--- src/rtl/keypad_pkg.sv ---
// Shared keypad definitions: idle vector, key bit indices and matrix-position helpers.
// Also imported by the lock block for its secret-number constants.
package keypad_pkg;

  localparam logic [11:0] KEY_IDLE = 12'hFFF;

  localparam logic [3:0] KEY_1    = 4'd0;
  localparam logic [3:0] KEY_2    = 4'd1;
  localparam logic [3:0] KEY_3    = 4'd2;
  localparam logic [3:0] KEY_4    = 4'd3;
  localparam logic [3:0] KEY_5    = 4'd4;
  localparam logic [3:0] KEY_6    = 4'd5;
  localparam logic [3:0] KEY_7    = 4'd6;
  localparam logic [3:0] KEY_8    = 4'd7;
  localparam logic [3:0] KEY_9    = 4'd8;
  localparam logic [3:0] KEY_0    = 4'd9;
  localparam logic [3:0] KEY_HASH = 4'd10;
  localparam logic [3:0] KEY_STAR = 4'd11;

  typedef enum logic [1:0] {
    COL0 = 2'd0,
    COL1 = 2'd1,
    COL2 = 2'd2
  } col_state_e;

  // Rows 0..2 hold digits 1..9 in reading order; row 3 is '*', '0', '#'.
  function automatic logic [3:0] key_index(input logic [1:0] row, input logic [1:0] col);
    logic [3:0] idx;
    if (row == 2'd3) begin
      case (col)
        2'd0:    idx = KEY_STAR;
        2'd1:    idx = KEY_0;
        default: idx = KEY_HASH;
      endcase
    end else begin
      idx = ({2'b00, row} * 4'd3) + {2'b00, col};
    end
    return idx;
  endfunction

  function automatic logic single_key(input logic [11:0] v);
    return $countones(~v) == 1;
  endfunction

endpackage

--- src/rtl/kp_sync2.sv ---
// Two-flop synchronizer for the asynchronous row lines; resets to the idle level.
module kp_sync2 (
  input  logic       clk,
  input  logic       reset,
  input  logic [3:0] d,
  output logic [3:0] q
);

  logic [3:0] meta_q;

  always_ff @(posedge clk or posedge reset) begin
    if (reset) begin
      meta_q <= 4'hF;
      q      <= 4'hF;
    end else begin
      meta_q <= d;
      q      <= meta_q;
    end
  end

endmodule

--- src/rtl/keypad_scan.sv ---
// 4x3 key matrix scanner: column strobing, frame snapshot, frame-level debounce
// and chord rejection, producing an active-low one-hot key vector.
module keypad_scan
  import keypad_pkg::*;
#(
  parameter int SCAN_DIV = 1000,
  parameter int DB_CNT   = 16
) (
  input  logic        clk,
  input  logic        reset,
  input  logic [3:0]  row_n,
  output logic [2:0]  col_n,
  output logic [11:0] key_press,
  output logic        key_valid
);

  localparam int CW = (SCAN_DIV > 1) ? $clog2(SCAN_DIV) : 1;
  localparam int SW = $clog2(DB_CNT + 1);

  col_state_e     state_q, state_d;
  logic [1:0]     col_idx;
  logic [3:0]     row_s;
  logic [CW-1:0]  dwell_q;
  logic           sample, frame_end, same, reached;
  logic [11:0]    snap_q, snap_next, prev_q;
  logic [SW-1:0]  stable_q;
  logic           update_q;

  kp_sync2 u_sync (
    .clk   (clk),
    .reset (reset),
    .d     (row_n),
    .q     (row_s)
  );

  assign sample    = (dwell_q == CW'(SCAN_DIV - 1));
  assign col_idx   = state_q;
  assign frame_end = sample && (state_q == COL2);

  // Column sequencer: state register
  always_ff @(posedge clk or posedge reset) begin
    if (reset) state_q <= COL0;
    else       state_q <= state_d;
  end

  // Column sequencer: next state, advancing only on the sample cycle
  always_comb begin
    state_d = state_q;
    if (sample) begin
      unique case (state_q)
        COL0:    state_d = COL1;
        COL1:    state_d = COL2;
        default: state_d = COL0;
      endcase
    end
  end

  // Column sequencer: strobe output
  always_comb begin
    col_n = 3'b110;
    unique case (state_q)
      COL1:    col_n = 3'b101;
      COL2:    col_n = 3'b011;
      default: col_n = 3'b110;
    endcase
  end

  // The snapshot including this cycle's column, so frame end sees the full frame.
  always_comb begin
    snap_next = snap_q;
    if (sample) begin
      for (int r = 0; r < 4; r++) begin
        snap_next[key_index(2'(r), col_idx)] = row_s[r];
      end
    end
  end

  assign same = (snap_next == prev_q);
  // A changed frame restarts the count at 1, which already qualifies when DB_CNT is 1.
  assign reached = frame_end &&
                   (same ? (stable_q == SW'(DB_CNT - 1)) : (DB_CNT == 1));

  always_ff @(posedge clk or posedge reset) begin
    if (reset) begin
      dwell_q   <= '0;
      snap_q    <= KEY_IDLE;
      prev_q    <= KEY_IDLE;
      stable_q  <= '0;
      update_q  <= 1'b0;
      key_press <= KEY_IDLE;
      key_valid <= 1'b0;
    end else begin
      dwell_q  <= sample ? '0 : dwell_q + 1'b1;
      update_q <= reached;
      if (sample) snap_q <= snap_next;
      if (frame_end) begin
        if (same) begin
          if (stable_q != SW'(DB_CNT)) stable_q <= stable_q + 1'b1;
        end else begin
          prev_q   <= snap_next;
          stable_q <= SW'(1);
        end
      end
      key_valid <= 1'b0;
      if (update_q) begin
        key_press <= single_key(prev_q) ? prev_q : KEY_IDLE;
        key_valid <= (key_press == KEY_IDLE) && single_key(prev_q);
      end
    end
  end

endmodule

--- config.mk ---
export PLATFORM = ihp-sg13g2
export DESIGN_NAME = keypad_scan
export DESIGN_NICKNAME = d
export VERILOG_FILES = /design/src/rtl/keypad_pkg.sv /design/src/rtl/kp_sync2.sv /design/src/rtl/keypad_scan.sv
export SDC_FILE = /design/constraint.sdc
export NUM_CORES = 1
export LEC_CHECK = 0
export BUFFER_PORTS_ARGS = -buffer_cell sg13g2_buf_2
export CORE_ASPECT_RATIO = 2
export CORE_MARGIN = 20
export CORE_UTILIZATION = 60
export CTS_CLUSTER_DIAMETER = 80
export DETAILED_ROUTE_END_ITERATION = 12
export PLACE_DENSITY_LB_ADDON = 0.15
export SYNTH_ARGS = -nofsm -noshare
export SYNTH_HDL_FRONTEND = slang
export SYNTH_HIERARCHICAL = 1
export SYNTH_SLANG_ARGS = --single-unit
--- constraint.sdc ---
create_clock -name clk -period 3.5 [get_ports clk]
set_input_delay 0 -clock clk [delete_from_list [all_inputs] [get_ports clk]]
set_output_delay 0 -clock clk [all_outputs]
set_load 0.03 [all_outputs]
* After elaboration in Yosys (flattened, before gate mapping)
Cells that the tools add are included.
Cells by class: div/mod/pow operators 0, mux-type cells 23, shift-type cells 0, magnitude comparators 8, eq/ne operators 9, reductions and logical operators 10, bitwise gates (word level) 2, add/subtract/negate cells 15, multiply operators 0
Operators by type and width (count):
- 12-bit bitwise mux | 4
- 12-bit 2-to-1 mux | 2
- 1-bit by 1-bit adder with 2-bit output | 6
- 1-bit demux with 4-bit select | 3
- 12-bit == test | 1
- 12-bit == test, second input constant | 1
- 12-bit inverter | 1
- 10-bit by 1-bit adder with 10-bit output, second input constant | 1
- 10-bit == test, second input constant | 1
- 4-bit by 5-bit less-than comparator with 1-bit output, second input constant | 2
- 10-bit 2-to-1 mux | 1
- 5-bit 2-to-1 mux | 2
- 2-bit by 2-bit adder with 3-bit output | 3
- 4-bit by 1-bit >= comparator with 1-bit output, second input constant | 2
- 2-bit one-hot mux with 2 select lines | 2
- 1-bit logical AND | 7
- 1-bit 2-to-1 mux | 6
- 3-bit one-hot mux with 2 select lines | 1
- 4-bit by 3-bit adder with 5-bit output | 1
- 5-bit by 1-bit adder with 5-bit output, second input constant | 1
- 5-bit by 1-bit == test with 1-bit output, second input constant | 1
- 5-bit by 4-bit == test with 1-bit output, second input constant | 1
- 2-bit by 5-bit less-than comparator with 1-bit output, second input constant | 1
- 3-bit by 5-bit less-than comparator with 1-bit output, second input constant | 1
- 14 further kinds | 15
Word-level totals: bits in read-only memories 0, input bits 6, memories 0, register bits after elaboration 63, bits in latches 0, logic and storage cells 77, RAM bits 0, output and inout bits 16

* Depth between registers and ports, before layout
Gate-level depths: netlist (run 1).
depth in word-level cells 12, mapped depth 12, mapped depth without buffers 10

* Cells and area by module
The synthesis (run 1) kept the hierarchy.
Modules (own cells, without submodules):
- keypad_scan | area each 5468.3 um^2, times used 1, cells each 336, sequential area each 2694.4 um^2
- kp_sync2 | area each 457.2 um^2, times used 1, cells each 17, sequential area each 391.9 um^2

* Worst setup path after synthesis (run 1)
Ideal clock, no wire load.
path kind flip-flop to flip-flop, start register state_q[0] (netlist: col_idx[0]), end register prev_q[5], setup time 0.122 ns, cell stages (with the launch flop) 13, period minus slack after synthesis 1.927 ns, arrival 1.804 ns, slack 1.573 ns, path through dfrbpq_1 buf_2 inv_1 nor2_1 inv_1 nor3_1 a22oi_1 nor3_1 nand4_1 nor4_2 nand3b_1 buf_8 mux2_1
Between the ends: cells in the longest elaborated chain, start to end 12
RTL lines:
- from (decl) | RTL line keypad_scan.sv:20 | col_state_e state_q, state_d;
- from (signal assigned) | RTL line keypad_scan.sv:43 | else state_q <= state_d;
- 2-bit by 2-bit adder with 3-bit output (tied with other cells) | RTL line keypad_pkg.sv:36 | idx = ({2'b00, row} * 4'd3) + {2'b00, col};
- 3-bit by 5-bit less-than comparator with 1-bit output (not written as such) (tied with other cells) | RTL line keypad_scan.sv:73 | snap_next[key_index(2'(r), col_idx)] = row_s[r];
- 1-bit logical AND (not written as such) (tied with other cells) | RTL line keypad_scan.sv:73
- 1-bit 2-to-1 mux (not written as such) (tied with other cells) | RTL line keypad_scan.sv:73
- 1-bit demux with 4-bit select (tied with other cells) | RTL line keypad_scan.sv:73
- 12-bit bitwise mux / 1-bit 2-to-1 mux (equally long branches) | RTL line keypad_scan.sv:73
- 12-bit bitwise mux / 1-bit demux with 4-bit select (equally long branches) | RTL line keypad_scan.sv:73
- 12-bit bitwise mux | RTL line keypad_scan.sv:73
- 12-bit 2-to-1 mux | RTL line keypad_scan.sv:71 | if (sample) begin
- 12-bit == test | RTL line keypad_scan.sv:78 | assign same = (snap_next == prev_q);
- 1-bit inverter (no line)
- 2-bit AND reduction (no line)
- to (signal assigned) | RTL line keypad_scan.sv:100 | prev_q <= snap_next;
- to (decl) | RTL line keypad_scan.sv:25 | logic [11:0] snap_q, snap_next, prev_q;
Parallel ways exist; a longest one is shown, timed or not. The select of a mux whose other input is x is not followed. A chain may end at the register's enable or synchronous reset.

* Worst setup path after layout (run 1)
start register dwell_q[8], end register prev_q[0]
Between the ends: cells in the longest elaborated chain, start to end 5
RTL lines:
- from (decl) | RTL line keypad_scan.sv:23 | logic [CW-1:0] dwell_q;
- from (signal assigned) | RTL line keypad_scan.sv:93 | dwell_q <= sample ? '0 : dwell_q + 1'b1;
- 10-bit == test * | RTL line keypad_scan.sv:36 | assign sample = (dwell_q == CW'(SCAN_DIV - 1));
- 12-bit 2-to-1 mux | RTL line keypad_scan.sv:71
- 12-bit == test | RTL line keypad_scan.sv:78
- 1-bit inverter (no line)
- 2-bit AND reduction (no line)
Mark *: on every way between the ends. The rest lies on a longest branch, timed or not.

==> metrics.md, run 1 <==
| Metric | Value |
|---|---|
| Status | `finished, violations left` |
| Failing checks | `fanout limit` |
| Slowest-stage cell, CP | `nor4_1` |
| XOR/XNOR Fraction of Synth Area | `5.63%` |
| Syn_nets | `359` |
| Clock Tree Buf Depth | `2` |
| Least-Margin Pin Slew | `0.572 ns` |
| N_diodes | `0` |
| Top cells by area, synth | `dfrbpq_1 (52%), mux2_1 (4.9%), o21ai_1 (4.0%)` |
| PD cells | `231 nW/um^2` |
| Share of layout cells above drive strength 1 | `12.2%` |
| Sink Count | `63` |
| Startpoint type of the worst setup path | `register` |
| Hold Path Class | `input pin to register` |
| Tot GR Track Use | `7.88%` |
| Final worst path period share | `80.1%` |
| Metal4 wirelength from detailed routing | `1270 um` |
| Worst VDD drop | `4.47 mV` |
| Global-route wire length before repair | `16800 um` |
| Worst Path Max Fanout | `8` |
| Leading area contributor after synthesis | `dfrbpq_1` |
| CP Buf/Inv Count | `2` |
| R2R cell count | `10` |
| Width of the die | `110 um` |
| Gpl congestion | `0.491` |
| Final Max Slew Viols | `0` |
| Die height | `181 um` |
| Worst slew margin | `77.2%` |
| RSZ-0062 raised after global routing | `false` |
| Simple-gate area share of the yosys netlist | `20.4%` |
| Largest net degree at the start of global routing | `17` |
| Most common cell after layout, fill and taps aside | `dfrbpq_1` |
| Sequential fraction of the synthesis area | `52.1%` |
| RR Startpoint | `dwell_q[8]$_DFF_PP0_` |
| Worst Skew | `0.00558 ns` |
| Iteration count of the initial detailed-routing pass | `4` |
| Clk slew on worst S/H paths | `0.03 ns` |
| CP max stage delay | `0.55 ns` |
| Total CTS buffers | `17` |
| GRT Residual Overflow | `0` |
| Routed vias | `2631` |
| Critical path launch point | `dwell_q[8]$_DFF_PP0_` |
| MaxCap Viol Count | `0` |
| FF+latch count, synth | `63` |
| Drt wl/cell | `25.8 um` |
| Post-synthesis mux area share | `4.90%` |
| Max Fclk | `0.357 GHz` |
| DPL Wire Length | `8140 um` |
| Main combinational cell family by area after synthesis | `simple AND/OR/NAND/NOR gates` |
| Most frequent cells in the layout | `dfrbpq_1 (63), inv_1 (35), nand2_1 (28), nor2_1 (27), o21ai_1 (26)` |
| Ys Warns | `4` |
| Post-CTS Resized | `0` |
| IO Port Bufs | `21` |
| Via/cell ratio | `6.53` |
| FILL cells | `481` |
| CP required | `3.71 ns` |
| Top cell type's share of synthesized area | `52.1%` |
| Critical path depth | `10` |
| Final count of hold timing violations | `0` |
| Setup violators final | `0` |
| Total power | `1.53 mW` |
| Post-Layout Cell Count | `403` |
| Worst-Skew Late Latency | `0.33 ns` |
| Core footprint | `9540 sq um` |
| Worst path cell trace | `nand4_1, nor4_1, buf_1, nand4_1, a22oi_1, nand4_1, nor4_2, nand3b_1, buf_1, mux2_1` |
| Die Footprint | `19900 sq um` |
| Layout area overhead | `11.7%` |
| Avg Cell Area, Syn | `16.8 sq um` |
| WP data arrival | `3.02 ns` |
| Worst setup path category | `register to register` |
| # Taps | `0` |
| Vias in the first global route | `2501` |
| Metal2 WL | `5630 um` |
| Layout net count | `410` |
| Top cell by count, worst path | `nand4_1` |
| Post-route ant nets | `0` |
| Initial Utilization | `62.1%` |
| Initial antenna violation count | `0` |
| Leakage | `215 nW` |
| Starting DRT DRC Count | `203` |
| CTS tree | `built` |
| Reg2reg setup slack | `0.70 ns` |
| Metal3 routed WL | `3500 um` |
| DRC Markers | `0` |
| Clk root buf | `buf_4` |
| Critical Path End Type | `register` |
| # placed instances | `380` |
| Row Count | `36` |
| CP top delay family | `simple AND/OR/NAND/NOR gates` |
| Drt total wl | `10400 um` |
| Netlist cell types | `31` |
| End of the worst register-to-register path | `prev_q[0]$_DFFE_PP1P_` |
| Max-fanout violation count | `1` |
| Compound-gate portion of the synthesized area | `10.9%` |
| Setup TNS | `0 ns` |
| Tmin final | `2.80 ns` |
| CP endpoint | `prev_q[0]$_DFFE_PP1P_` |
| Post-Synthesis Cell Area | `5930 sq um` |
| CTS H-Tree Depth | `4` |
| Gate Count Post-Synth | `353` |
| Io pins | `22` |
[stage by stage]
stage          instance area (sq um)  utilization, %  worst slack (ns)  hold WS [ns]
3_5_place_dp                    6140            64.4             0.728         0.112
5_1_grt                         6620            69.4             0.442         0.106
3_3_place_gp                    6140            64.4             0.841         0.112
6_report                        6620            69.4             0.695         0.137
4_1_cts                         6620            69.4             0.712         0.119
2_1_floorplan                   5930               -              1.57        0.0478
[kinds of logic after synthesis]
group | after synthesis
AOI/OAI and AO/OA | 63
xor gates and xnor gates | 23
buffers and inverters | 55
DFF | 63
muxes | 16
and+or+nand+nor | 133
[worst min-delay path by stage]
stage | slack (ns) | to | depth (start not counted) | startpoint
global route | 0.11 | u_sync/meta_q[2]$_DFF_PP1_ | 3 | row_n[2]
detailed placement | 0.11 | u_sync/meta_q[2]$_DFF_PP1_ | 2 | row_n[2]
global placement | 0.11 | u_sync/meta_q[0]$_DFF_PP1_ | 2 | row_n[0]
finish | 0.14 | u_sync/meta_q[2]$_DFF_PP1_ | 3 | row_n[2]
CTS | 0.12 | u_sync/meta_q[2]$_DFF_PP1_ | 3 | row_n[2]
floorplan | 0.05 | u_sync/meta_q[0]$_DFF_PP1_ | 1 | row_n[0]
[sequential cells by signal (all words and copies together) (netlist names)]
name           count
key_press         12
dwell_q           10
col_idx            2
u_sync/meta_q      4
stable_q           5
snap_q            12
update_q           1
prev_q            12
u_sync/q           4
key_valid          1
[what timing repair did]
item,4_1_cts,5_1_grt
hold buffers,5,0
setup buffers,0,0
endpoints found under the hold margin,12,0
[worst reg2reg max path: stages, from the launching register on]
cell      delay, ns
dfrbpq_1       0.20
nand4_1        0.29
nor4_1         0.55
buf_1          0.23
nand4_1        0.11
a22oi_1        0.13
nand4_1        0.14
nor4_2         0.37
nand3b_1       0.25
buf_1          0.22
mux2_1         0.20
[cell type report]
| type | instances | area (sq um) | share of cell area (%) |
|---|---|---|---|
| clock buffers | 17 | 392 | 5.92 |
| clock inverters | 1 | 5.44 | 0.0823 |
| inverters | 43 | 250 | 3.78 |
| multi-input cells | 235 | 2480 | 37.5 |
| flip-flops and latches | 63 | 3090 | 46.6 |
| repair buffers | 44 | 403 | 6.09 |
[report_power, final]
part	switching, mW	internal (mW)	total, mW
Clock	0.190	0.344	0.534
Combinational	0.0150	0.00777	0.0228
Sequential	0.000794	0.970	0.971
[cell usage after synthesis]
master	n
a21o_1	16
a21oi_1	13
a221oi_1	1
a22oi_1	7
and2_1	7
and3_1	2
and4_1	2
buf_1	8
buf_2	3
buf_8	1
dfrbpq_1	63
inv_1	34
inv_2	9
mux2_1	16
nand2_1	28
nand2b_1	5
nand3_1	11
nand3b_1	5
nand4_1	12
nor2_1	27
nor2_2	1
nor2b_1	5
nor3_1	15
nor4_1	5
nor4_2	1
o21ai_1	26
or2_1	3
or3_1	1
or4_1	3
xnor2_1	13
xor2_1	10
[metal layers]
layer	GRT usage [%]	vias to the layer above	part of all wire [%]
Metal5	0	-	0
Metal4	0.665	0	12
Metal2	23.4	1162	54
Metal3	9.32	116	34
Metal1	-	1353	-
Power figures use the tool's default switching activity.
==> run 2: changes to the inputs <==
Settings changed: ABC_AREA set to 1, CORE_UTILIZATION 60 to 54.
Clock period 3.5 ns to 2.4 ns, I/O delays scaled along.
==> run 2 against run 1 <==
  * Non-clock buffer count up 3
  * The flow still finishes with violations (fanout limit)
  * Flip-flop and latch count unchanged
  * Global-route usage down 0.43 points
  * Critical path depth up 5
  * Register-to-register slack worse by 0.48 ns
  * First-iteration DRC count up 0.99%
  * Largest cell class unchanged
  * Hold slack better by 0.041 ns
  * Utilization down 4.4 points
  * Combinational power up 30%
  * Die area up 11%
==> metrics.md, run 2 <==
| Metric | Value |
|---|---|
| Drt wl/cell | `23.0 um (was 25.8 um)` |
| Min-delay src | `row_n[2] (unchanged)` |
| Register area | `3090 sq um (unchanged)` |
| Netlist cell types | `23 (was 31)` |
| Top flop regs | `key_press x12, prev_q x12, snap_q x12 (unchanged)` |
| Final Hold Slack | `0.178 ns (was 0.137 ns)` |
| N_diodes | `0 (unchanged)` |
| Global-route wire length before repair | `17400 um (was 16800 um)` |
| Post-Synthesis Cell Area | `6170 sq um (was 5930 sq um)` |
| Io pins | `22 (unchanged)` |
| Ys Warns | `4 (unchanged)` |
| Vias in the first global route | `2605 (was 2501)` |
| Die height | `191 um (was 181 um)` |
| RSZ-0062 raised after global routing | `false (unchanged)` |
| Drt total wl | `11100 um (was 10400 um)` |
| Critical Path End Type | `register (unchanged)` |
| Setup TNS | `0 ns (unchanged)` |
| Routed vias | `2904 (was 2631)` |
| Iteration count of the initial detailed-routing pass | `4 (unchanged)` |
| FILL cells | `565 (was 481)` |
| Initial antenna violation count | `0 (unchanged)` |
| Leading area contributor after synthesis | `dfrbpq_1 (unchanged)` |
| Tot GR Track Use | `7.46% (was 7.88%)` |
| Failing checks | `fanout limit (unchanged)` |
| Worst path cell trace | `nand3_1, nor2_2, buf_1, nand3_1, nand2_1, nand2_2, xor2_1, nor2_1, nand2_1, nor2_1, nand2_2, nand2_1, buf_1, nor2_1, a21oi_1 (was nand4_1, nor4_1, buf_1, nand4_1, a22oi_1, nand4_1, nor4_2, nand3b_1, buf_1, mux2_1)` |
| PD cells | `389 nW/um^2 (was 231 nW/um^2)` |
| GRT Residual Overflow | `0 (unchanged)` |
| Max-fanout violation count | `1 (unchanged)` |
| Worst Skew | `0.00756 ns (was 0.00558 ns)` |
| Starting DRT DRC Count | `205 (was 203)` |
| CP max stage delay | `0.32 ns (was 0.55 ns)` |
| Final count of hold timing violations | `0 (unchanged)` |
| Clock Tree Buf Depth | `2 (unchanged)` |
| CTS H-Tree Depth | `4 (unchanged)` |
| Metal4 wirelength from detailed routing | `946 um (was 1270 um)` |
| Initial Utilization | `55.6% (was 62.1%)` |
| Syn_nets | `436 (was 359)` |
| # Taps | `0 (unchanged)` |
| Layout area overhead | `17.0% (was 11.7%)` |
| MaxCap Viol Count | `0 (unchanged)` |
| Clk root buf | `buf_8 (was buf_4)` |
| Post-route ant nets | `0 (unchanged)` |
| Worst slew margin | `86.9% (was 77.2%)` |
| Startpoint type of the worst setup path | `register (unchanged)` |
| Setup violators final | `0 (unchanged)` |
| Die Footprint | `22100 sq um (was 19900 sq um)` |
| Worst setup path category | `register to register (unchanged)` |
| WP data arrival | `2.35 ns (was 3.02 ns)` |
| Leakage | `289 nW (was 215 nW)` |
| DRC Markers | `0 (unchanged)` |
| Gate Count Post-Synth | `430 (was 353)` |
| Tmin final | `2.19 ns (was 2.80 ns)` |
| Metal3 routed WL | `3470 um (was 3500 um)` |
| CP top delay family | `simple AND/OR/NAND/NOR gates (unchanged)` |
| Sequential fraction of the synthesis area | `50.0% (was 52.1%)` |
| Via/cell ratio | `5.99 (was 6.53)` |
| FF+latch count, synth | `63 (unchanged)` |
| Largest net degree at the start of global routing | `17 (unchanged)` |
| CP Buf/Inv Count | `2 (unchanged)` |
| Width of the die | `116 um (was 110 um)` |
| Worst Path Max Fanout | `8 (unchanged)` |
| Final worst path period share | `91.2% (was 80.1%)` |
| Sink Count | `63 (unchanged)` |
| Top-count cell post-synth | `nand2_1 (was dfrbpq_1)` |
| Top_reg_cell synth | `dfrbpq_1 (unchanged)` |
| Worst VDD drop | `10.1 mV (was 4.47 mV)` |
| CTS tree | `built (unchanged)` |
| Gpl congestion | `0.523 (was 0.491)` |
| Least-Margin Pin Slew | `0.328 ns (was 0.572 ns)` |
| Slowest-stage cell, CP | `nand3_1 (was nor4_1)` |
| Top post-synthesis cells by count | `nand2_1 (108), dfrbpq_1 (63), inv_1 (60) (was dfrbpq_1 (63), inv_1 (34), nand2_1 (28))` |
| RR Startpoint | `dwell_q[0]$_DFF_PP0_ (was dwell_q[8]$_DFF_PP0_)` |
| IO Port Bufs | `21 (unchanged)` |
| Final Max Slew Viols | `0 (unchanged)` |
| Max Fclk | `0.457 GHz (was 0.357 GHz)` |
| Worst-Skew Late Latency | `0.29 ns (was 0.33 ns)` |
| Hold Path Class | `input pin to register (unchanged)` |
| Most frequent cells in the layout | `nand2_1 (108), dfrbpq_1 (63), inv_1 (61), nand3_1 (39), nor2_1 (34) (was dfrbpq_1 (63), inv_1 (35), nand2_1 (28), nor2_1 (27), o21ai_1 (26))` |
| Total CTS buffers | `17 (unchanged)` |
| Layout net count | `492 (was 410)` |
| Metal2 WL | `6720 um (was 5630 um)` |
| CP required | `2.56 ns (was 3.71 ns)` |
| Status | `finished, violations left (unchanged)` |
| DPL Wire Length | `8910 um (was 8140 um)` |
| Row Count | `39 (was 36)` |
| Multi-input gate area | `2560 sq um (was 2480 sq um)` |
| Core footprint | `11100 sq um (was 9540 sq um)` |
| Most common cell after layout, fill and taps aside | `nand2_1 (was dfrbpq_1)` |
| Avg Cell Area, Syn | `14.4 sq um (was 16.8 sq um)` |
| Post-CTS Resized | `0 (unchanged)` |
| Clk slew on worst S/H paths | `0.03 ns (about the same)` |
| Top cell type's share of synthesized area | `50.0% (was 52.1%)` |
| Top cells by area, synth | `dfrbpq_1 (50%), nand2_1 (13%), nand3_1 (5.7%) (was dfrbpq_1 (52%), mux2_1 (4.9%), o21ai_1 (4.0%))` |
| Share of layout cells above drive strength 1 | `12.6% (was 12.2%)` |
| Critical path launch point | `dwell_q[0]$_DFF_PP0_ (was dwell_q[8]$_DFF_PP0_)` |
[run 2: cell count changes in the layout (fill, tap and decap cells not counted), moves of 9 or more]
| cell | delta |
|---|---|
| a21o_1 | -16 |
| buf_16 | +16 |
| buf_8 | -15 |
| inv_1 | +26 |
| mux2_1 | -16 |
| nand2_1 | +80 |
| nand2_2 | +10 |
| nand3_1 | +28 |
| nand4_1 | +9 |
| o21ai_1 | -16 |
[run 2: area by class of cell]
class,instances,area share [%]
sequential,63,42.7
multi-input combinational,288,35.5
clock buffer,17,10.4
timing repair buffer,47,5.90
inverter,69,5.43
clock inverter,1,0.0754
[run 2: per-stage QoR]
step | cells | util, % | setup slack [ns] | cell area [sq um] | power, mW
finish | 485 | 65.0 | 0.212 | 7220 | 2.81
global route | 485 | 65.0 | 0.0358 | 7220 | 2.88
CTS | 485 | 65.0 | 0.263 | 7220 | 2.83
detailed placement | 462 | 57.5 | 0.271 | 6380 | 1.45
global placement | 462 | 57.5 | 0.324 | 6380 | 1.45
floorplan | 430 | - | 0.886 | 6170 | 1.44
[run 2: routing by layer]
metal,GRT usage (%),part of all wire (%),vias up
Metal1,-,-,1530
Metal4,0.197,8.5,2
Metal2,24.1,60,1286
Metal3,7.94,31,86
Metal5,0,0.11,-
[run 2: power breakdown]
part	switching, mW	total (mW)	internal, mW
registers	0.000963	1.42	1.42
logic	0.0197	0.0297	0.00991
clock network	0.365	1.36	0.996
total	0.385	2.81	2.42
[run 2: path summary, 6_finish.rpt]
check | to | slack [ns] | cells after the start
setup / recovery | prev_q[7]$_DFFE_PP1P_ | 0.21 | 15
hold / removal | u_sync/meta_q[2]$_DFF_PP1_ | 0.18 | 3
setup reg to reg | prev_q[7]$_DFFE_PP1P_ | 0.21 | 15
hold reg to reg | u_sync/q[0]$_DFF_PP1_ | 0.19 | 0
max in group asynchronous | snap_q[7]$_DFFE_PP1P_ | 1.23 | 6
min in group asynchronous | u_sync/meta_q[3]$_DFF_PP1_ | 0.37 | 3
[run 2: tightest hold or removal path, stage by stage]
cell	delay (ns)
dlygate4sd3_1	0.34
buf_2	0.07
inv_2	0.02
[run 2: kinds of logic after synthesis]
| logic type | synth area share (%) |
|---|---|
| compound gates | 3.23 |
| xor+xnor | 5.41 |
| buf+inv | 8.50 |
| flops | 50.0 |
| simple gates | 32.9 |
[run 2: what timing repair did]
action / CTS / global route
setup buffers: 0 / 0
setup endpoints to repair: 0 / 0
endpoints found under the hold margin: 12 / 0
hold buffers: 5 / 0
==> run 3: changes to the inputs <==
Settings changed: GPL_TIMING_DRIVEN set to 0, SYNTH_HIERARCHICAL 1 to not set.
==> run 3 against run 2 <==
  * The flow still finishes with violations (fanout limit)
  * First-iteration DRC count is 0.49% higher
  * Register-to-register slack worse by 0.08 ns
  * Utilization rose by 2.1 points
  * Fmax decreased by 3.7%
==> metrics.md, run 3 <==
| Metric | Value |
|---|---|
| Reg2reg setup slack | `0.13 ns (was 0.21 ns)` |
| N_diodes | `0 (unchanged)` |
| CP required | `2.58 ns (was 2.56 ns)` |
| Gpl congestion | `0.492 (was 0.523)` |
| Initial Utilization | `56.1% (was 55.6%)` |
| PD cells | `378 nW/um^2 (was 389 nW/um^2)` |
| Routed vias | `2947 (was 2904)` |
| Setup violators final | `0 (unchanged)` |
| Critical path launch point | `dwell_q[8]$_DFF_PP0_ (was dwell_q[0]$_DFF_PP0_)` |
| Most frequent cells in the layout | `nand2_1 (115), inv_1 (64), dfrbpq_1 (63), nand3_1 (39), nor2_1 (34) (was nand2_1 (108), dfrbpq_1 (63), inv_1 (61), nand3_1 (39), nor2_1 (34))` |
| Final Hold Slack | `0.173 ns (was 0.178 ns)` |
| Via/cell ratio | `5.88 (was 5.99)` |
| Leakage | `277 nW (was 289 nW)` |
| Top cell type's share of synthesized area | `49.6% (was 50.0%)` |
| Core footprint | `11100 sq um (unchanged)` |
| Simple-gate area share of the yosys netlist | `34.5% (was 32.9%)` |
| Worst Path Max Fanout | `8 (unchanged)` |
| Critical Path End Type | `register (unchanged)` |
| XOR/XNOR Fraction of Synth Area | `3.73% (was 5.41%)` |
| Die Footprint | `22200 sq um (was 22100 sq um)` |
| # Taps | `0 (unchanged)` |
| Worst slew margin | `83.9% (was 86.9%)` |
| Top post-synthesis cells by count | `nand2_1 (115), dfrbpq_1 (63), inv_1 (63) (was nand2_1 (108), dfrbpq_1 (63), inv_1 (60))` |
| Post-Synthesis Cell Area | `6230 sq um (was 6170 sq um)` |
| Tmin final | `2.27 ns (was 2.19 ns)` |
| Gate Count Post-Synth | `431 (was 430)` |
| Clk root buf | `buf_8 (unchanged)` |
| Metal2 WL | `6600 um (was 6720 um)` |
| Hold Path Depth | `3 (unchanged)` |
| Hold Path Class | `input pin to register (unchanged)` |
| DRC Markers | `0 (unchanged)` |
| Max-fanout violation count | `1 (unchanged)` |
| Iteration count of the initial detailed-routing pass | `5 (was 4)` |
| Row Count | `39 (unchanged)` |
| Clock Tree Buf Depth | `2 (unchanged)` |
| Vias in the first global route | `2752 (was 2605)` |
| Final worst path period share | `94.7% (was 91.2%)` |
| Final count of hold timing violations | `0 (unchanged)` |
| Top_reg_cell synth | `dfrbpq_1 (unchanged)` |
| IO Port Bufs | `21 (unchanged)` |
| Drt wl/cell | `23.4 um (was 23.0 um)` |
| RR Startpoint | `dwell_q[8]$_DFF_PP0_ (was dwell_q[0]$_DFF_PP0_)` |
| Sink Count | `63 (unchanged)` |
| GRT Residual Overflow | `0 (unchanged)` |
| Setup TNS | `0 ns (unchanged)` |
| Worst setup path category | `register to register (unchanged)` |
| Hold Path Sink | `u_sync.meta_q[2]$_DFF_PP1_ (was u_sync/meta_q[2]$_DFF_PP1_)` |
| Main combinational cell family by area after synthesis | `simple AND/OR/NAND/NOR gates (unchanged)` |
| Most common cell after layout, fill and taps aside | `nand2_1 (unchanged)` |
| Netlist cell types | `27 (was 23)` |
| Largest net degree at the start of global routing | `17 (unchanged)` |
| Worst-Skew Late Latency | `0.30 ns (was 0.29 ns)` |
| R2R cell count | `18 (was 15)` |
| Leading area contributor after synthesis | `dfrbpq_1 (unchanged)` |
| Failing checks | `fanout limit (unchanged)` |
| Avg Cell Area, Syn | `14.4 sq um (about the same)` |
| Top-count cell post-synth | `nand2_1 (unchanged)` |
| Layout net count | `508 (was 492)` |
| Max Fclk | `0.440 GHz (was 0.457 GHz)` |
| Worst VDD drop | `5.35 mV (was 10.1 mV)` |
| Width of the die | `116 um (about the same)` |
| Initial antenna violation count | `0 (unchanged)` |
| Syn_nets | `437 (was 436)` |
| Post-route ant nets | `0 (unchanged)` |
| Global-route wire length before repair | `18400 um (was 17400 um)` |
| End of the worst register-to-register path | `stable_q[3]$_DFFE_PP0P_ (was prev_q[7]$_DFFE_PP1P_)` |
| Clk slew on worst S/H paths | `0.03 ns (about the same)` |
| Compound-gate portion of the synthesized area | `3.23% (about the same)` |
| Die height | `192 um (was 191 um)` |
| Final Max Slew Viols | `0 (unchanged)` |
| Starting DRT DRC Count | `206 (was 205)` |
| Io pins | `22 (unchanged)` |
| Share of layout cells above drive strength 1 | `16.2% (was 12.6%)` |
| Sequential fraction of the synthesis area | `49.6% (was 50.0%)` |
| Startpoint type of the worst setup path | `register (unchanged)` |
| Metal3 routed WL | `3630 um (was 3470 um)` |
| Top flop regs | `key_press x12, prev_q x12, snap_q x12 (unchanged)` |
| FILL cells | `572 (was 565)` |
| Ys Warns | `1 (was 4)` |
| Top cells by area, synth | `dfrbpq_1 (50%), nand2_1 (13%), nand3_1 (5.7%) (unchanged)` |
| Least-Margin Pin Slew | `0.404 ns (was 0.328 ns)` |
| Total CTS buffers | `17 (unchanged)` |
| MaxCap Viol Count | `0 (unchanged)` |
| Metal4 wirelength from detailed routing | `1500 um (was 946 um)` |
| Post-synthesis mux area share | `0% (unchanged)` |
| CTS H-Tree Depth | `4 (unchanged)` |
| DPL Wire Length | `9180 um (was 8910 um)` |
| Worst Skew | `0.0138 ns (was 0.00756 ns)` |
| FF+latch count, synth | `63 (unchanged)` |
| Tot GR Track Use | `7.91% (was 7.46%)` |
| Drt total wl | `11700 um (was 11100 um)` |
| CTS tree | `built (unchanged)` |
| Layout area overhead | `19.8% (was 17.0%)` |
| Status | `finished, violations left (unchanged)` |
| WP data arrival | `2.45 ns (was 2.35 ns)` |
| Min-delay src | `row_n[2] (unchanged)` |
## run 3: worst max path at each step
stage	end	slack, ns	cells after the start
6_report	stable_q[3]$_DFFE_PP0P_	0.13	18
5_1_grt	prev_q[3]$_DFFE_PP1P_	-0.001	20
4_1_cts	stable_q[3]$_DFFE_PP0P_	0.03	18
3_5_place_dp	prev_q[5]$_DFFE_PP1P_	-0.22	18
3_3_place_gp	prev_q[5]$_DFFE_PP1P_	0.50	16
2_1_floorplan	stable_q[3]$_DFFE_PP0P_	0.90	15
## run 3: power by group
part	switching, mW	internal (mW)
Combinational	0.0177	0.00887
Sequential	0.00242	1.42
Clock	0.373	0.997
## run 3: logic make-up (layout without fill, tap and decap cells)
kind of cell | after synthesis | after routing
and+or+nand+nor | 254 | 254
buffers and inverters | 76 | 146
DFF | 63 | 63
AOI/OAI and AO/OA | 22 | 22
xor gates and xnor gates | 16 | 16
## run 3: final cells by class
cell class	count	area [sq um]	share of cell area [%]
multi-input cells	292	2580	34.6
plain buffers	11	196	2.63
repair buffers	52	477	6.40
flip-flops and latches	63	3090	41.4
inverters	65	361	4.84
clock inverters	1	5.44	0.0730
clock buffers	17	749	10.0
## run 3: worst max-delay path: stages (launching register included)
cell,delay (ns)
dfrbpq_1,0.20
nand2_2,0.08
nor3_2,0.15
buf_8,0.11
buf_2,0.13
buf_8,0.10
buf_1,0.15
nand4_1,0.16
nand3_1,0.11
xnor2_1,0.11
nand2_1,0.14
nor2_2,0.09
nand2_2,0.07
nand2_2,0.06
buf_4,0.14
buf_8,0.08
buf_2,0.13
nand3_1,0.09
nand2_1,0.05
## run 3: through the flow
stage | std cells | area, sq um | utilization [%] | total power [mW] | setup slack (ns)
CTS | 496 | 7410 | 66.7 | 2.84 | 0.0262
floorplan | 431 | 6230 | - | 1.44 | 0.895
detailed placement | 474 | 6580 | 59.2 | 1.45 | -0.224
global placement | 452 | 6420 | 57.8 | 1.45 | 0.503
finish | 501 | 7460 | 67.1 | 2.82 | 0.128
global route | 501 | 7460 | 67.1 | 2.88 | -0.00125
## run 3: metal layers
layer   track usage [%]  share of wire (%)
Metal3             8.25                 31
Metal2             24.8                 56
Metal4             1.22                 13
Metal5                0                  0
## run 3: what timing repair did
action	4_1_cts	5_1_grt
setup endpoints to repair	12	14
pin swaps	0	4
resized for setup	5	2
hold buffers	4	0
setup buffers	0	5
endpoints found under the hold margin	4	0
